File: src/rtl/credit_switch_allocator.sv
// Credit-based separable input-first switch allocator with registered grants.
// Optional wormhole output locking is enabled by defining SA_PACKET_LOCK_EN.
module credit_switch_allocator #(
  parameter int PORT_NUM     = 5,
  parameter int VC_NUM       = 2,
  parameter int BUFFER_DEPTH = 4,
  localparam int PORT_SIZE = $clog2(PORT_NUM),
  localparam int VC_SIZE   = $clog2(VC_NUM),
  localparam int CNT_W     = $clog2(BUFFER_DEPTH + 1)
) (
  input  logic clk,
  input  logic rst,
  input  logic [PORT_NUM-1:0][VC_NUM-1:0] switch_request_i,
  input  logic [PORT_NUM-1:0][VC_NUM-1:0][PORT_SIZE-1:0] out_port_i,
  input  logic [PORT_NUM-1:0][VC_NUM-1:0][VC_SIZE-1:0] downstream_vc_i,
  input  logic [PORT_NUM-1:0][VC_NUM-1:0] is_tail_i,
  input  logic [PORT_NUM-1:0][VC_NUM-1:0] credit_i,
  output logic [PORT_NUM-1:0] valid_sel_o,
  output logic [PORT_NUM-1:0][VC_SIZE-1:0] in_vc_sel_o,
  output logic [PORT_NUM-1:0][PORT_SIZE-1:0] xbar_sel_o,
  output logic [PORT_NUM-1:0][VC_SIZE-1:0] out_vc_o,
  output logic [PORT_NUM-1:0] valid_flit_o,
  output logic credit_err_o
);
  localparam logic [CNT_W-1:0] FULL = CNT_W'(BUFFER_DEPTH);

  logic [CNT_W-1:0] cnt [PORT_NUM][VC_NUM];
  logic [VC_SIZE-1:0] in_ptr [PORT_NUM];
  logic [VC_SIZE-1:0] in_ptr_nxt [PORT_NUM];
  logic [PORT_SIZE-1:0] out_ptr [PORT_NUM];
  logic [PORT_SIZE-1:0] out_ptr_nxt [PORT_NUM];
  logic [PORT_NUM-1:0][VC_NUM-1:0] elig;
  logic [PORT_NUM-1:0] cand_vld;
  logic [VC_SIZE-1:0] cand_vc [PORT_NUM];
  logic [PORT_SIZE-1:0] cand_port [PORT_NUM];
  logic [PORT_NUM-1:0] gnt;
  logic [PORT_SIZE-1:0] gnt_in [PORT_NUM];
  logic [VC_SIZE-1:0] gnt_dvc [PORT_NUM];
  logic [PORT_NUM-1:0] win;
  logic [PORT_NUM-1:0][VC_NUM-1:0] dec;
`ifdef SA_PACKET_LOCK_EN
  logic [PORT_NUM-1:0] lock_vld;
  logic [PORT_SIZE-1:0] lock_in [PORT_NUM];
  logic [VC_SIZE-1:0] lock_vc [PORT_NUM];
`else
  logic unused_tail;
  assign unused_tail = ^is_tail_i;
`endif

  always_comb begin
    for (int i = 0; i < PORT_NUM; i++) begin
      for (int v = 0; v < VC_NUM; v++) begin
        elig[i][v] = 1'b0;
        if (switch_request_i[i][v] &&
            int'(out_port_i[i][v]) < PORT_NUM)
          elig[i][v] =
            cnt[out_port_i[i][v]][downstream_vc_i[i][v]] != '0;
      end
    end
  end

  // Stage 1: one candidate VC per input; a held lock overrides round-robin
  always_comb begin
    logic found;
    int s;
    logic [VC_SIZE-1:0] vi;
    found = 1'b0;
    s = 0;
    vi = '0;
    for (int i = 0; i < PORT_NUM; i++) begin
      found = 1'b0;
      cand_vc[i] = '0;
`ifdef SA_PACKET_LOCK_EN
      for (int o = 0; o < PORT_NUM; o++)
        if (lock_vld[o] && lock_in[o] == PORT_SIZE'(o * 0 + i) &&
            elig[i][lock_vc[o]] &&
            out_port_i[i][lock_vc[o]] == PORT_SIZE'(o)) begin
          found = 1'b1;
          cand_vc[i] = lock_vc[o];
        end
`endif
      for (int k = 0; k < VC_NUM; k++) begin
        s = int'(in_ptr[i]) + k;
        if (s >= VC_NUM) s = s - VC_NUM;
        vi = VC_SIZE'(s);
        if (!found && elig[i][vi]) begin
          found = 1'b1;
          cand_vc[i] = vi;
        end
      end
      cand_vld[i] = found;
      cand_port[i] = out_port_i[i][cand_vc[i]];
      s = int'(cand_vc[i]) + 1;
      if (s >= VC_NUM) s = 0;
      in_ptr_nxt[i] = VC_SIZE'(s);
    end
  end

  // Stage 2: one winning input per output
  always_comb begin
    logic ok;
    int s;
    logic [PORT_SIZE-1:0] pi;
    ok = 1'b0;
    s = 0;
    pi = '0;
    win = '0;
    dec = '0;
    for (int o = 0; o < PORT_NUM; o++) begin
      gnt[o] = 1'b0;
      gnt_in[o] = '0;
      for (int k = 0; k < PORT_NUM; k++) begin
        s = int'(out_ptr[o]) + k;
        if (s >= PORT_NUM) s = s - PORT_NUM;
        pi = PORT_SIZE'(s);
        ok = cand_vld[pi] && cand_port[pi] == PORT_SIZE'(o);
`ifdef SA_PACKET_LOCK_EN
        if (lock_vld[o])
          ok = ok && lock_in[o] == pi && cand_vc[pi] == lock_vc[o];
`endif
        if (!gnt[o] && ok) begin
          gnt[o] = 1'b1;
          gnt_in[o] = pi;
        end
      end
      gnt_dvc[o] = downstream_vc_i[gnt_in[o]][cand_vc[gnt_in[o]]];
      s = int'(gnt_in[o]) + 1;
      if (s >= PORT_NUM) s = 0;
      out_ptr_nxt[o] = PORT_SIZE'(s);
      if (gnt[o]) begin
        win[gnt_in[o]] = 1'b1;
        dec[o][gnt_dvc[o]] = 1'b1;
      end
    end
  end

  always_ff @(posedge clk or posedge rst) begin
    if (rst) begin
      valid_sel_o <= '0;
      in_vc_sel_o <= '0;
      xbar_sel_o <= '0;
      out_vc_o <= '0;
      valid_flit_o <= '0;
      credit_err_o <= 1'b0;
      for (int i = 0; i < PORT_NUM; i++) begin
        in_ptr[i] <= '0;
        out_ptr[i] <= '0;
        for (int v = 0; v < VC_NUM; v++) cnt[i][v] <= FULL;
      end
    end else begin
      valid_sel_o <= win;
      valid_flit_o <= gnt;
      for (int i = 0; i < PORT_NUM; i++) begin
        in_vc_sel_o[i] <= win[i] ? cand_vc[i] : '0;
        if (win[i]) in_ptr[i] <= in_ptr_nxt[i];
      end
      for (int o = 0; o < PORT_NUM; o++) begin
        xbar_sel_o[o] <= gnt[o] ? gnt_in[o] : '0;
        out_vc_o[o] <= gnt[o] ? gnt_dvc[o] : '0;
        if (gnt[o]) out_ptr[o] <= out_ptr_nxt[o];
        for (int v = 0; v < VC_NUM; v++) begin
          if (dec[o][v] && !credit_i[o][v])
            cnt[o][v] <= cnt[o][v] - CNT_W'(1);
          else if (credit_i[o][v] && !dec[o][v]) begin
            if (cnt[o][v] == FULL) credit_err_o <= 1'b1;
            else cnt[o][v] <= cnt[o][v] + CNT_W'(1);
          end
        end
      end
    end
  end

`ifdef SA_PACKET_LOCK_EN
  always_ff @(posedge clk or posedge rst) begin
    if (rst) begin
      lock_vld <= '0;
      for (int o = 0; o < PORT_NUM; o++) begin
        lock_in[o] <= '0;
        lock_vc[o] <= '0;
      end
    end else begin
      for (int o = 0; o < PORT_NUM; o++)
        if (gnt[o]) begin
          lock_vld[o] <= !is_tail_i[gnt_in[o]][cand_vc[gnt_in[o]]];
          lock_in[o] <= gnt_in[o];
          lock_vc[o] <= cand_vc[gnt_in[o]];
        end
    end
  end
`endif
endmodule

File: config.mk
export PLATFORM = ihp-sg13g2
export DESIGN_NAME = credit_switch_allocator
export DESIGN_NICKNAME = d
export VERILOG_FILES = /design/src/rtl/credit_switch_allocator.sv
export SDC_FILE = /design/constraint.sdc
export NUM_CORES = 1
export LEC_CHECK = 0
export CORE_ASPECT_RATIO = 1.2
export CORE_MARGIN = 22
export CORE_UTILIZATION = 50
export DETAILED_ROUTE_END_ITERATION = 8
export DONT_BUFFER_PORTS = 1
export MAX_ROUTING_LAYER = Metal4
export PLACE_DENSITY = 0.62
export SLEW_MARGIN = 0
export SYNTH_ARGS = -nofsm -noshare
export SYNTH_HDL_FRONTEND = slang
export SYNTH_SLANG_ARGS = --single-unit
File: constraint.sdc
create_clock -name clk -period 5.4 [get_ports clk]
set_input_delay 1.08 -clock clk [delete_from_list [all_inputs] [get_ports clk]]
set_output_delay 1.08 -clock clk [all_outputs]
set_load 0.005 [all_outputs]
# [After elaboration in Yosys (flattened, before gate mapping)]
# Cells that the tools add are included.
[word_totals] elab_cells=1042 mem_bits_rw=0 latch_bits=0 reg_bits=86 mem_count=0 romBits=0
[classes] muxes=480 bitwise_logic=54 reduce_logical=170 multipliers=0 n_eq_ne=40 addsub=90 shift=0 div=0 n_lt_le_gt_ge=170
[ops] cell="$mux W3" count=180
[ops] cell="$bmux W3 S3" count=25
[ops] cell="$mux W1" count=185
[ops] cell="$bmux W6 S3" count=10
[ops] cell="$ge A4 B4 Y1 const B" count=40
[ops] cell="$not A3 Y4" count=40
[ops] cell="$lt A3 B4 Y1 const B" count=30
[ops] cell="$mux W6" count=20
[ops] cell="$ge A4 B3 Y1 const B" count=25
[ops] cell="$bmux W1 S3" count=30
[ops] cell="$logic_and A1 B1 Y1" count=90
[ops] cell="$sub A3 B3 Y3 const B" count=25
[ops] cell="$lt A1 B2 Y1 const B" count=25
[ops] cell="$eq A3 B3 Y1 const B" count=15
[ops] cell="$logic_not A1 Y1" count=45
[ops] cell="$add A3 B1 Y4 const B" count=10
[ops] cell="$add A3 B2 Y4 const B" count=10
[ops] cell="$ge A2 B2 Y1 const B" count=20
[ops] cell="$add A3 B1 Y3 const B" count=10
[ops] cell="$bmux W2 S3" count=5
[ops] cell="$eq A3 B2 Y1 const B" count=10
[ops] cell="$lt A3 B3 Y1 const B" count=10
[ops] cell="$reduce_bool A3 Y1" count=10
[ops] cell="$sub A3 B1 Y3 const B" count=10
[ops] cell="18 further kinds" count=124

# [Depth between registers and ports, before layout]
# Gate-level depths: netlist (run 1).
[logic_depth] ltp_word=77 ltp_mapped=30 depth_no_buf=19

# [Worst setup path before layout (run 1)]
# OpenSTA, ideal clock, no wires.
[synth_timing] kind="in2reg" startpoint="input port out_port_i[22] in the netlist's numbering" endpoint="register cnt[19] in the netlist's numbering" arrival_time_ns=4.170 path_buffers=11 setup_slack_ns=1.107 path_stages=29 setup_ns=0.123 path_cell_list="buf_8 nor2b_1 and2_1 buf_4 a221oi_1 a21o_1 buf_2 a221oi_1 buf_2 buf_8 nand3_1 buf_4 a21oi_2 a221oi_1 o21ai_1 buf_4 o21ai_1 a221oi_1 buf_4 or2_1 buf_4 mux2_1 a221oi_1 mux2_1 buf_8 and3_1 buf_2 mux2_1 xnor2_1"
[synth_between] elab_chain_cells=50
[synth_lines] element="from (decl)" line_no="14" text="input logic [PORT_NUM-1:0][VC_NUM-1:0][PORT_SIZE-1:0] out_port_i,"
[synth_lines] element="$not A3 Y4 (not written as such)" line_no="57" text="cnt[out_port_i[i][v]][downstream_vc_i[i][v]] != '0;"
[synth_lines] element="$bmux W6 S3" line_no="57"
[synth_lines] element="$mux W6 (not written as such) (2 in a row)" line_no="57"
[synth_lines] element="$mux W3 (not written as such) (3 in a row)" line_no="57"
[synth_lines] element="$reduce_bool A3 Y1" line_no="57"
[synth_lines] element="$mux W1" line_no="54" text="if (switch_request_i[i][v] &&"
[synth_lines] element="$mux W1 (not written as such) (2 in a row)" line_no="86" text="if (!found && elig[i][vi]) begin"
[synth_lines] element="$mux W1" line_no="86"
[synth_lines] element="[30 not listed]"
[synth_lines] element="$logic_and A1 B1 Y1 (not written as such)" line_no="132" text="dec[o][gnt_dvc[o]] = 1'b1;"
[synth_lines] element="$mux W1 (not written as such)" line_no="132"
[synth_lines] element="$demux W1 S1" line_no="132"
[synth_lines] element="$mux W2 (*)" line_no="130" text="if (gnt[o]) begin"
[synth_lines] element="$logic_not A1 Y1" line_no="164" text="else if (credit_i[o][v] && !dec[o][v]) begin"
[synth_lines] element="$logic_and A1 B1 Y1" line_no="164"
[synth_lines] element="$reduce_bool A2 Y1 (no source line)"
[synth_lines] element="$reduce_and A2 Y1 (no source line)"
[synth_lines] element="to (signal, indexed assignment)" line_no="163" text="cnt[o][v] <= cnt[o][v] - CNT_W'(1);"
[synth_lines] element="to (signal, indexed assignment)" line_no="166" text="else cnt[o][v] <= cnt[o][v] + CNT_W'(1);"
[synth_lines] element="to (decl)" line_no="27" text="logic [CNT_W-1:0] cnt [PORT_NUM][VC_NUM];"
# Mark *: on every way between the ends. The rest lies on a longest branch, timed or not. The select of a mux whose other input is x is not followed.
# A chain may end at the register's enable or synchronous reset.

# [Worst setup path after layout (run 1)]
[layout_timing] startpoint="input port out_port_i[22] in the netlist's numbering" endpoint="register credit_err_o"
[layout_between] elab_chain_cells=77
[layout_lines] element="$not A3 Y4 (not written as such)" line_no="57"
[layout_lines] element="$bmux W6 S3" line_no="57"
[layout_lines] element="$mux W6 (not written as such) (2 in a row)" line_no="57"
[layout_lines] element="$mux W3 (not written as such) (3 in a row)" line_no="57"
[layout_lines] element="$reduce_bool A3 Y1" line_no="57"
[layout_lines] element="$mux W1" line_no="54"
[layout_lines] element="$mux W1 (not written as such) (2 in a row)" line_no="86"
[layout_lines] element="$mux W1" line_no="86"
[layout_lines] element="[57 not listed]"
[layout_lines] element="$mux W1" line_no="164"
[layout_lines] element="$mux W1" line_no="162" text="if (dec[o][v] && !credit_i[o][v])"
[layout_lines] element="$mux W1" line_no="165" text="if (cnt[o][v] == FULL) credit_err_o <= 1'b1;"
[layout_lines] element="$mux W1" line_no="164"
[layout_lines] element="$mux W1" line_no="162"
[layout_lines] element="$mux W1" line_no="165"
[layout_lines] element="$mux W1" line_no="164"
[layout_lines] element="$mux W1 (*)" line_no="162"
[layout_lines] element="to (signal assigned)" line_no="144" text="credit_err_o <= 1'b0;"
[layout_lines] element="to (signal assigned)" line_no="165"
[layout_lines] element="to (decl)" line_no="23" text="output logic credit_err_o"
# Marks and branches as above.

==> results of run 1 <==
## sequential cells by signal, indices dropped and copies added (netlist names)
register and flops:
out_vc_o 5, cnt 30, valid_flit_o 5, out_ptr 15, in_vc_sel_o 5, in_ptr 5, xbar_sel_o 15, valid_sel_o 5
credit_err_o 1
## synthesized netlist by cell type (53+ instances only)
library cell    n  area [um2]
buf_1         129         936
a21o_1         53         673
nor2_1        214        1550
dfrbpq_1       86        4210
and2_1         71         644
nand2_1       169        1230
a21oi_1       114        1030
nor3_1         74         671
inv_1          98         533
mux2_1         54         980
o21ai_1       137        1240
buf_2         104         943
nor2b_1        56         508
nand3_1        91         826
a221oi_1      121        1760
a22oi_1        61         662
## how the worst min path moves through the flow
stage | to | slack [ns]
floorplan | cnt[20] | 0.28
global placement | cnt[20] | 0.30
detailed placement | cnt[2] | 0.30
CTS | cnt[2] | 0.31
global route | cnt[2] | 0.32
finish | cnt[2] | 0.32
## power breakdown
part / internal [mW] / total, mW / switching (mW)
clock: 0.451 / 0.671 / 0.219
sequential: 1.36 / 1.56 / 0.208
combinational: 1.62 / 4.32 / 2.70
## metrics by stage
| step | utilization, % | hold WS, ns | worst slack (ns) |
|---|---|---|---|
| 2_1_floorplan | - | 0.277 | 1.11 |
| 3_3_place_gp | 46.6 | 0.301 | 0.410 |
| 3_5_place_dp | 46.6 | 0.303 | 0.364 |
| 4_1_cts | 48.3 | 0.311 | 0.684 |
| 5_1_grt | 48.3 | 0.319 | 0.427 |
| 6_report | 48.3 | 0.316 | 0.500 |
## kinds of logic (layout without fill, tap and decap cells)
kind of cell | Yosys count | count (layout)
buf+inv | 408 | 272
simple gates | 950 | 950
compound gates | 500 | 500
flops | 86 | 86
mux | 62 | 62
xor+xnor | 25 | 25
## metal layers
metal   track usage (%)  up-vias
Metal4             2.56        0
Metal3             21.1     1377
Metal2             34.5     7360
Metal1                -     6886
Metal5                -        -
## layout make-up
class / instances / area [um2] / share of cell area (%)
clock buffers: 17 / 749 / 3.34
clock inverters: 10 / 54.4 / 0.243
repair buffers: 142 / 1060 / 4.74
inverters: 103 / 573 / 2.55
flip-flops and latches: 86 / 4210 / 18.8
multi-input cells: 1537 / 15800 / 70.4
==> flow_metrics.py, run 1 <==
metrics = {
    "die": {
        "ios": 108,
        "rows": 62,
        "die_x_um": 243,
        "fp.dieH_um": 283,
        "taps": 0,
        "core-area_mm2": 0.0465,
        "dieArea_mm2": 0.0686,
        "start_util_pct": 51.0,
    },
    "pwr": {
        "total_power_mw": 6.55,
        "p_leak_nw": 1560,
        "p_per_area_mw_per_mm2": 292,
        "vdd_ir_drop_max_mv": 5.31,
    },
    "clock_tree": {
        "cts_hold_buf": 0,
        "cts-resized-gates": 0,
        "clkSinkCount": 86,
        "path_clk_slew_ns": 0.03,
        "cts_tree": "built",
        "cts_root_buf": "buf_8",
        "cts_max_path_buffers": 2,
        "worstSkewPairLatency_ns": 0.33,
        "numCtsBuffers": 17,
        "h-tree-depth": 4,
        "post_cts.repair.setup_buffers": 0,
    },
    "routing": {
        "ant_nets": 0,
        "metal4WireLength_mm": 11.7,
        "drt_iter0_markers": 1860,
        "dr.pass1.iters": 5,
        "top_layer_used": "Metal4",
        "vias_per_cell": 8.24,
        "wl_mm": 75.5,
        "via_count": 15600,
        "wl_metal2_mm": 31.9,
        "dr_wl_metal3_mm": 31.9,
        "wl_per_cell_um": 39.9,
        "drc": 0,
    },
    "sta": {
        "clock-skew-final_ns": 0.0375,
        "hold_violations": 0,
        "worstMarginPinSlew_ns": 0.509,
        "setup_viol": 0,
        "setup_tns_ns": 0,
        "fmax_ghz": 0.204,
        "rsz0062_at_grt": "false",
        "period_share_pct": 90.7,
        "slew_headroom_pct": 79.7,
        "period_needed_ns": 4.90,
        "drv_fanout": 1,
        "finalMaxSlewViolations": 0,
    },
    "logic_synthesis": {
        "synth_compound_area_share_pct": 23.5,
        "synthSimpleGateAreaFrac_pct": 36.2,
        "synth_comb_area_leader": "simple AND/OR/NAND/NOR gates",
        "syn_avg_cell_area_um2": 11.7,
        "yosys_warnings": 1,
        "syn-cell-area_mm2": 0.0237,
        "synth_xor_area_share_pct": 1.53,
        "synth_cell_type_count": 41,
        "syn_inst": 2031,
        "ys_ff_latch": 86,
        "synth_ff_type": "dfrbpq_1",
        "mappedNetlistNets": 2103,
        "ys_seq_area_share_pct": 17.8,
        "synthMuxAreaShare_pct": 5.42,
    },
    "place": {
        "gp_congestion": 0.812,
        "dpl_cell_area_mm2": 0.0216,
        "place_inst": 1868,
        "hpwl_mm": 62.5,
        "port_buffers": 0,
    },
    "outcome": {
        "outcome": "finished with violations",
        "violations": "fanout limit",
    },
    "global_routing": {
        "grt-ovfl-total": 0,
        "grt_pass1_vias": 13900,
        "grt_max_degree": 18,
        "grt_pass1_wl_mm": 108,
        "gr-usage-all-layers_pct": 19.5,
        "antenna_found_initial": 0,
    },
    "setup_path": {
        "critPathBufInv": 2,
        "startpoint": "out_port_i[22]",
        "crit_required_ns": 5.59,
        "arrival_ns": 5.09,
        "worst_r2r_startpoint": "cnt[28]",
        "slowest_stage": "a221oi_1",
        "r2r_setup_slack_ns": 0.83,
        "end_kind": "flip-flop",
        "crit_end": "credit_err_o",
        "crit_chain": "nor2b_1 > and2_1 > a221oi_1 > a21o_1 > a221oi_1 > buf_2 > buf_1 > and2_1 > a221oi_1 > o21ai_1 > o21ai_1 > a21oi_1 > a221oi_1 > nor2_1 > mux4_1 > and4_1 > o21ai_1 > nand2_1 > or4_1 > nand4_1",
        "crit_cells": 20,
        "r2r-end": "credit_err_o",
        "criticalPathCategory": "input pin to flip-flop",
        "critPathMaxStageDelay_ns": 0.37,
        "timing.critical_path.mode_cell": "a221oi_1",
        "critPathLaunchType": "input pin",
        "cpLargestDelayFamily": "compound AO/OA/AOI/OAI gates",
        "rr_worst_depth": 21,
        "worstPathMaxFanout": 9,
    },
    "job": {
        "maxCapViolCount": 0,
    },
    "layout": {
        "drive_gt1_share_pct": 3.17,
        "stdcell_count": 1895,
        "fin_area_mm2": 0.0224,
        "layout_common_cells": "nor2_1 (214), nand2_1 (169), o21ai_1 (137), buf_1 (135), a221oi_1 (121)",
        "final_common_cell": "nor2_1",
        "nets": 1959,
        "n_antenna_cell": 0,
        "fillerInstances": 2965,
        "area_growth_pct": -5.32,
    },
    "min_path": {
        "hold_path.class": "flip-flop to flip-flop",
        "min_from": "cnt[2]",
        "hold_depth": 1,
    },
}
No activity file was read; power rests on OpenSTA's default activity.
==> run 2: changes to the inputs <==
- MAX_ROUTING_LAYER: Metal4 -> not set
==> run 2 against run 1 <==
Against the previous run: register-to-register slack improved by 0.05 ns; wire length decreased by 0.50%; first-iteration DRC count decreased by 8.3%; the flow still finishes with violations (fanout limit); clock power about the same; sequential power about the same; die area unchanged; utilization unchanged.
==> flow_metrics.py, run 2 (same netlist as run 1, synthesis figures left out) <==
metrics = {
    "outcome": {
        "outcome": "finished with violations",
        "violations": "fanout limit",
    },
    "layout": {
        "fillerInstances": 2965,
        "regMostFlops": "cnt",
        "nets": 1959,
        "n_antenna_cell": 0,
        "reg_top3": "cnt: 30 flops, out_ptr: 15 flops, xbar_sel_o: 15 flops",
        "drive_gt1_share_pct": 3.17,
        "finish.utilization_pct": 48.3,
        "final_common_cell": "nor2_1",
        "fin_area_mm2": 0.0224,
        "largest_reg_flops": 30,
        "area_growth_pct": -5.32,
        "stdcell_count": 1895,
        "layout_common_cells": "nor2_1 (214), nand2_1 (169), o21ai_1 (137), buf_1 (135), a221oi_1 (121)",
    },
    "clock_tree": {
        "cts_hold_buf": 0,
        "worstSkewPairLatency_ns": 0.32,
        "numCtsBuffers": 17,
        "cts_max_path_buffers": 2,
        "cts_tree": "built",
        "cts-resized-gates": 0,
        "clkSinkCount": 86,
        "h-tree-depth": 4,
        "path_clk_slew_ns": 0.03,
        "cts_root_buf": "buf_8",
        "post_cts.repair.setup_buffers": 0,
    },
    "routing": {
        "vias_per_cell": 8.13,
        "wl_mm": 75.2,
        "ant_nets": 0,
        "via_count": 15400,
        "wl_metal2_mm": 31.1,
        "dr_wl_metal3_mm": 30.7,
        "wl_per_cell_um": 39.7,
        "drc": 0,
        "drt_iter0_markers": 1705,
        "dr.pass1.iters": 5,
        "metal4WireLength_mm": 12.3,
    },
    "global_routing": {
        "antenna_found_initial": 0,
        "grt_pass1_vias": 13900,
        "grt_max_degree": 18,
        "grt-ovfl-total": 0,
        "grt_pass1_wl_mm": 107,
        "gr-usage-all-layers_pct": 14.1,
    },
    "die": {
        "start_util_pct": 51.0,
        "dieArea_mm2": 0.0686,
        "ios": 108,
        "fp.dieH_um": 283,
        "taps": 0,
        "rows": 62,
        "core-area_mm2": 0.0465,
        "die_x_um": 243,
    },
    "setup_path": {
        "criticalPathCategory": "input pin to flip-flop",
        "critPathLaunchType": "input pin",
        "end_kind": "flip-flop",
        "rr_worst_depth": 21,
        "arrival_ns": 5.08,
        "worst_r2r_startpoint": "cnt[28]",
        "r2r_setup_slack_ns": 0.88,
        "worstPathMaxFanout": 9,
        "r2r-end": "credit_err_o",
        "crit_required_ns": 5.59,
    },
    "pwr": {
        "total_power_mw": 6.54,
        "p_leak_nw": 1560,
        "vdd_ir_drop_max_mv": 5.30,
        "p_per_area_mw_per_mm2": 291,
    },
    "sta": {
        "setup_viol": 0,
        "setup_tns_ns": 0,
        "rsz0062_at_grt": "false",
        "slew_headroom_pct": 79.7,
        "finalMaxSlewViolations": 0,
        "clock-skew-final_ns": 0.0337,
        "fmax_ghz": 0.205,
        "period_share_pct": 90.5,
        "hold_violations": 0,
        "whs_ns": 0.316,
        "drv_fanout": 1,
        "worstMarginPinSlew_ns": 0.508,
        "period_needed_ns": 4.89,
        "setup_ws_ns": 0.513,
    },
    "place": {
        "port_buffers": 0,
        "place_inst": 1868,
        "hpwl_mm": 62.5,
        "dpl_cell_area_mm2": 0.0216,
        "pre_cts_ws_ns": 0.364,
        "gp_congestion": 0.644,
    },
    "min_path": {
        "hold_path.class": "flip-flop to flip-flop",
        "hold_depth": 1,
        "min_from": "cnt[2]",
        "min_to": "cnt[2]",
    },
    "job": {
        "maxCapViolCount": 0,
    },
}
## run 2: cell counts in the layout (fill, tap and decap cells not counted)
Identical to the previous run, type by type.
## run 2: routing by layer
layer | vias up | share of wire (%) | track usage, %
Metal1 | 6879 | - | -
Metal2 | 7130 | 41 | 32.9
Metal3 | 1318 | 41 | 20.5
Metal4 | 85 | 16 | 4.04
Metal5 | - | 1.3 | 0.355
## run 2: how the worst max path moves through the flow
stage                   start      endpoint  slack, ns  cells past startpoint
3_5_place_dp   out_port_i[22]  credit_err_o       0.36                     20
6_report       out_port_i[22]  credit_err_o       0.51                     20
4_1_cts        out_port_i[22]  credit_err_o       0.68                     20
5_1_grt        out_port_i[22]  credit_err_o       0.42                     20
3_3_place_gp   out_port_i[22]  credit_err_o       0.41                     20
2_1_floorplan  out_port_i[22]       cnt[19]       1.11                     29
## run 2: power by group
group | total [mW] | internal [mW] | switching (mW)
clock | 0.670 | 0.450 | 0.219
combinational | 4.30 | 1.62 | 2.69
sequential | 1.56 | 1.36 | 0.206
## run 2: worst max-delay path, cell delays in order
cell      delay (ns)
nor2b_1         0.21
and2_1          0.25
a221oi_1        0.16
a21o_1          0.19
a221oi_1        0.37
buf_2           0.23
buf_1           0.13
and2_1          0.16
a221oi_1        0.13
o21ai_1         0.24
o21ai_1         0.24
a21oi_1         0.12
a221oi_1        0.13
nor2_1          0.24
mux4_1          0.32
and4_1          0.12
o21ai_1         0.26
nand2_1         0.19
or4_1           0.23
nand4_1         0.05
## run 2: cell type report
| class | instances | area (um2) | share of cell area, % |
|---|---|---|---|
| Sequential cell | 86 | 4210 | 18.8 |
| Multi-Input combinational cell | 1537 | 15800 | 70.4 |
| Clock buffer | 17 | 749 | 3.34 |
| Timing Repair Buffer | 142 | 1060 | 4.74 |
| Inverter | 103 | 573 | 2.55 |
| Clock inverter | 10 | 54.4 | 0.243 |
==> run 3: changes to the inputs <==
- PLACE_DENSITY: 0.62 -> 0.72
==> run 3 against run 2 <==
Against the previous run: the flow still finishes with violations (fanout limit); count of clock-buffer cells in the layout is the same; maximum frequency shrank 0.67%; cell count shrank 0.37%; non-clock buffer count shrank 7; register-to-register slack lost 0.30 ns; wire length shrank 1.4%; clock skew grew 0.0054 ns; die area is the same; highest routed layer unchanged.
==> flow_metrics.py, run 3 (same netlist as run 1, synthesis figures left out) <==
metrics = {
    "setup_path": {
        "worstPathMaxFanout": 9,
        "worst_r2r_startpoint": "cnt[24]",
        "rr_worst_depth": 22,
        "crit_required_ns": 5.58,
        "arrival_ns": 5.10,
        "r2r-end": "cnt[11]",
        "end_kind": "flip-flop",
        "r2r_setup_slack_ns": 0.58,
        "criticalPathCategory": "input pin to flip-flop",
        "critPathLaunchType": "input pin",
    },
    "sta": {
        "period_needed_ns": 4.92,
        "setup_tns_ns": 0,
        "hold_violations": 0,
        "worstMarginPinSlew_ns": 0.506,
        "clock-skew-final_ns": 0.0391,
        "rsz0062_at_grt": "false",
        "setup_viol": 0,
        "finalMaxSlewViolations": 0,
        "fmax_ghz": 0.203,
        "period_share_pct": 91.1,
        "drv_fanout": 1,
        "slew_headroom_pct": 79.8,
    },
    "place": {
        "port_buffers": 0,
        "place_inst": 1861,
        "gp_congestion": 0.664,
        "hpwl_mm": 60.8,
    },
    "min_path": {
        "hold_depth": 1,
        "min_from": "cnt[20]",
        "hold_path.class": "flip-flop to flip-flop",
        "min_to": "cnt[20]",
    },
    "layout": {
        "stdcell_count": 1888,
        "final_common_cell": "nor2_1",
        "regMostFlops": "cnt",
        "layout_common_cells": "nor2_1 (214), nand2_1 (169), o21ai_1 (137), buf_1 (133), a221oi_1 (121)",
        "area_growth_pct": -5.66,
        "drive_gt1_share_pct": 2.91,
        "nets": 1952,
        "n_antenna_cell": 0,
        "fillerInstances": 2900,
        "largest_reg_flops": 30,
        "reg_top3": "cnt: 30 flops, out_ptr: 15 flops, xbar_sel_o: 15 flops",
    },
    "routing": {
        "vias_per_cell": 8.31,
        "via_count": 15700,
        "dr.pass1.iters": 5,
        "drt_iter0_markers": 2034,
        "wl_per_cell_um": 39.2,
        "ant_nets": 0,
        "wl_mm": 74.1,
        "drc": 0,
    },
    "global_routing": {
        "grt-ovfl-total": 0,
        "grt_max_degree": 18,
        "grt_pass1_vias": 13800,
        "gr-usage-all-layers_pct": 13.8,
        "grt_pass1_wl_mm": 106,
        "antenna_found_initial": 0,
    },
    "clock_tree": {
        "numCtsBuffers": 17,
        "clkSinkCount": 86,
        "path_clk_slew_ns": 0.03,
        "cts_tree": "built",
        "h-tree-depth": 4,
        "cts_max_path_buffers": 2,
        "post_cts.repair.setup_buffers": 0,
        "worstSkewPairLatency_ns": 0.33,
        "cts_hold_buf": 0,
        "cts-resized-gates": 0,
        "cts_root_buf": "buf_8",
    },
    "pwr": {
        "p_per_area_mw_per_mm2": 292,
        "p_leak_nw": 1580,
        "vdd_ir_drop_max_mv": 7.77,
    },
    "die": {
        "dieArea_mm2": 0.0686,
        "die_x_um": 243,
        "ios": 108,
        "core-area_mm2": 0.0465,
        "rows": 62,
        "fp.dieH_um": 283,
        "start_util_pct": 51.0,
        "taps": 0,
    },
    "outcome": {
        "outcome": "finished with violations",
        "violations": "fanout limit",
    },
    "job": {
        "maxCapViolCount": 0,
    },
}
## run 3: area by class of cell
| class | count | area [um2] | area share, % |
|---|---|---|---|
| clock buffer | 17 | 749 | 3.35 |
| clock inverter | 10 | 54.4 | 0.243 |
| multi-input combinational | 1537 | 15800 | 70.6 |
| sequential | 86 | 4210 | 18.8 |
| timing repair buffer | 135 | 983 | 4.40 |
| inverter | 103 | 573 | 2.56 |
## run 3: worst max-delay path, cell delays in order
cell	delay [ns]
nor2b_1	0.17
and2_1	0.22
a221oi_1	0.14
a21o_1	0.20
a221oi_1	0.30
buf_1	0.26
buf_1	0.20
nand4_1	0.20
nand3_1	0.12
nand4_1	0.13
a221oi_1	0.30
or4_1	0.26
a221oi_1	0.07
nor3_1	0.17
inv_1	0.19
nand2_1	0.07
nand3_1	0.32
nand3b_1	0.27
or3_1	0.18
o21ai_1	0.08
xor2_1	0.15
## run 3: metal layers
| metal | routed length (um) | track usage [%] | share of wire (%) |
|---|---|---|---|
| Metal2 | 29200 | 32.5 | 39 |
| Metal4 | 15000 | 5.15 | 20 |
| Metal5 | 1150 | 0.391 | 1.5 |
| Metal3 | 28700 | 19.0 | 39 |
## run 3: stage by stage
step / power (mW) / hold WS (ns) / cell area, um2 / setup slack, ns / util [%]
after global placement: 5.62 / 0.294 / 21600 / 0.471 / 46.4
after global routing: 6.91 / 0.326 / 22400 / 0.349 / 48.1
after floorplan: 5.04 / 0.277 / 23700 / 1.11 / -
after CTS: 6.42 / 0.313 / 22400 / 0.694 / 48.1
after detailed placement: 5.72 / 0.305 / 21600 / 0.388 / 46.4
final: 6.53 / 0.314 / 22400 / 0.480 / 48.1
## run 3: report_power, final
part,internal [mW],switching (mW)
clock,0.451,0.226
sequential,1.36,0.212
combinational,1.58,2.71
total,3.39,3.15
## run 3: worst max-delay path by stage
stage	startpoint	to	slack, ns	cells after the start
after detailed placement	out_port_i[22]	credit_err_o	0.39	20
after global routing	cnt[24]	cnt[11]	0.35	22
final	out_port_i[22]	cnt[11]	0.48	21
after global placement	out_port_i[22]	cnt[1]	0.47	20
after floorplan	out_port_i[22]	cnt[19]	1.11	29
after CTS	out_port_i[22]	credit_err_o	0.69	20
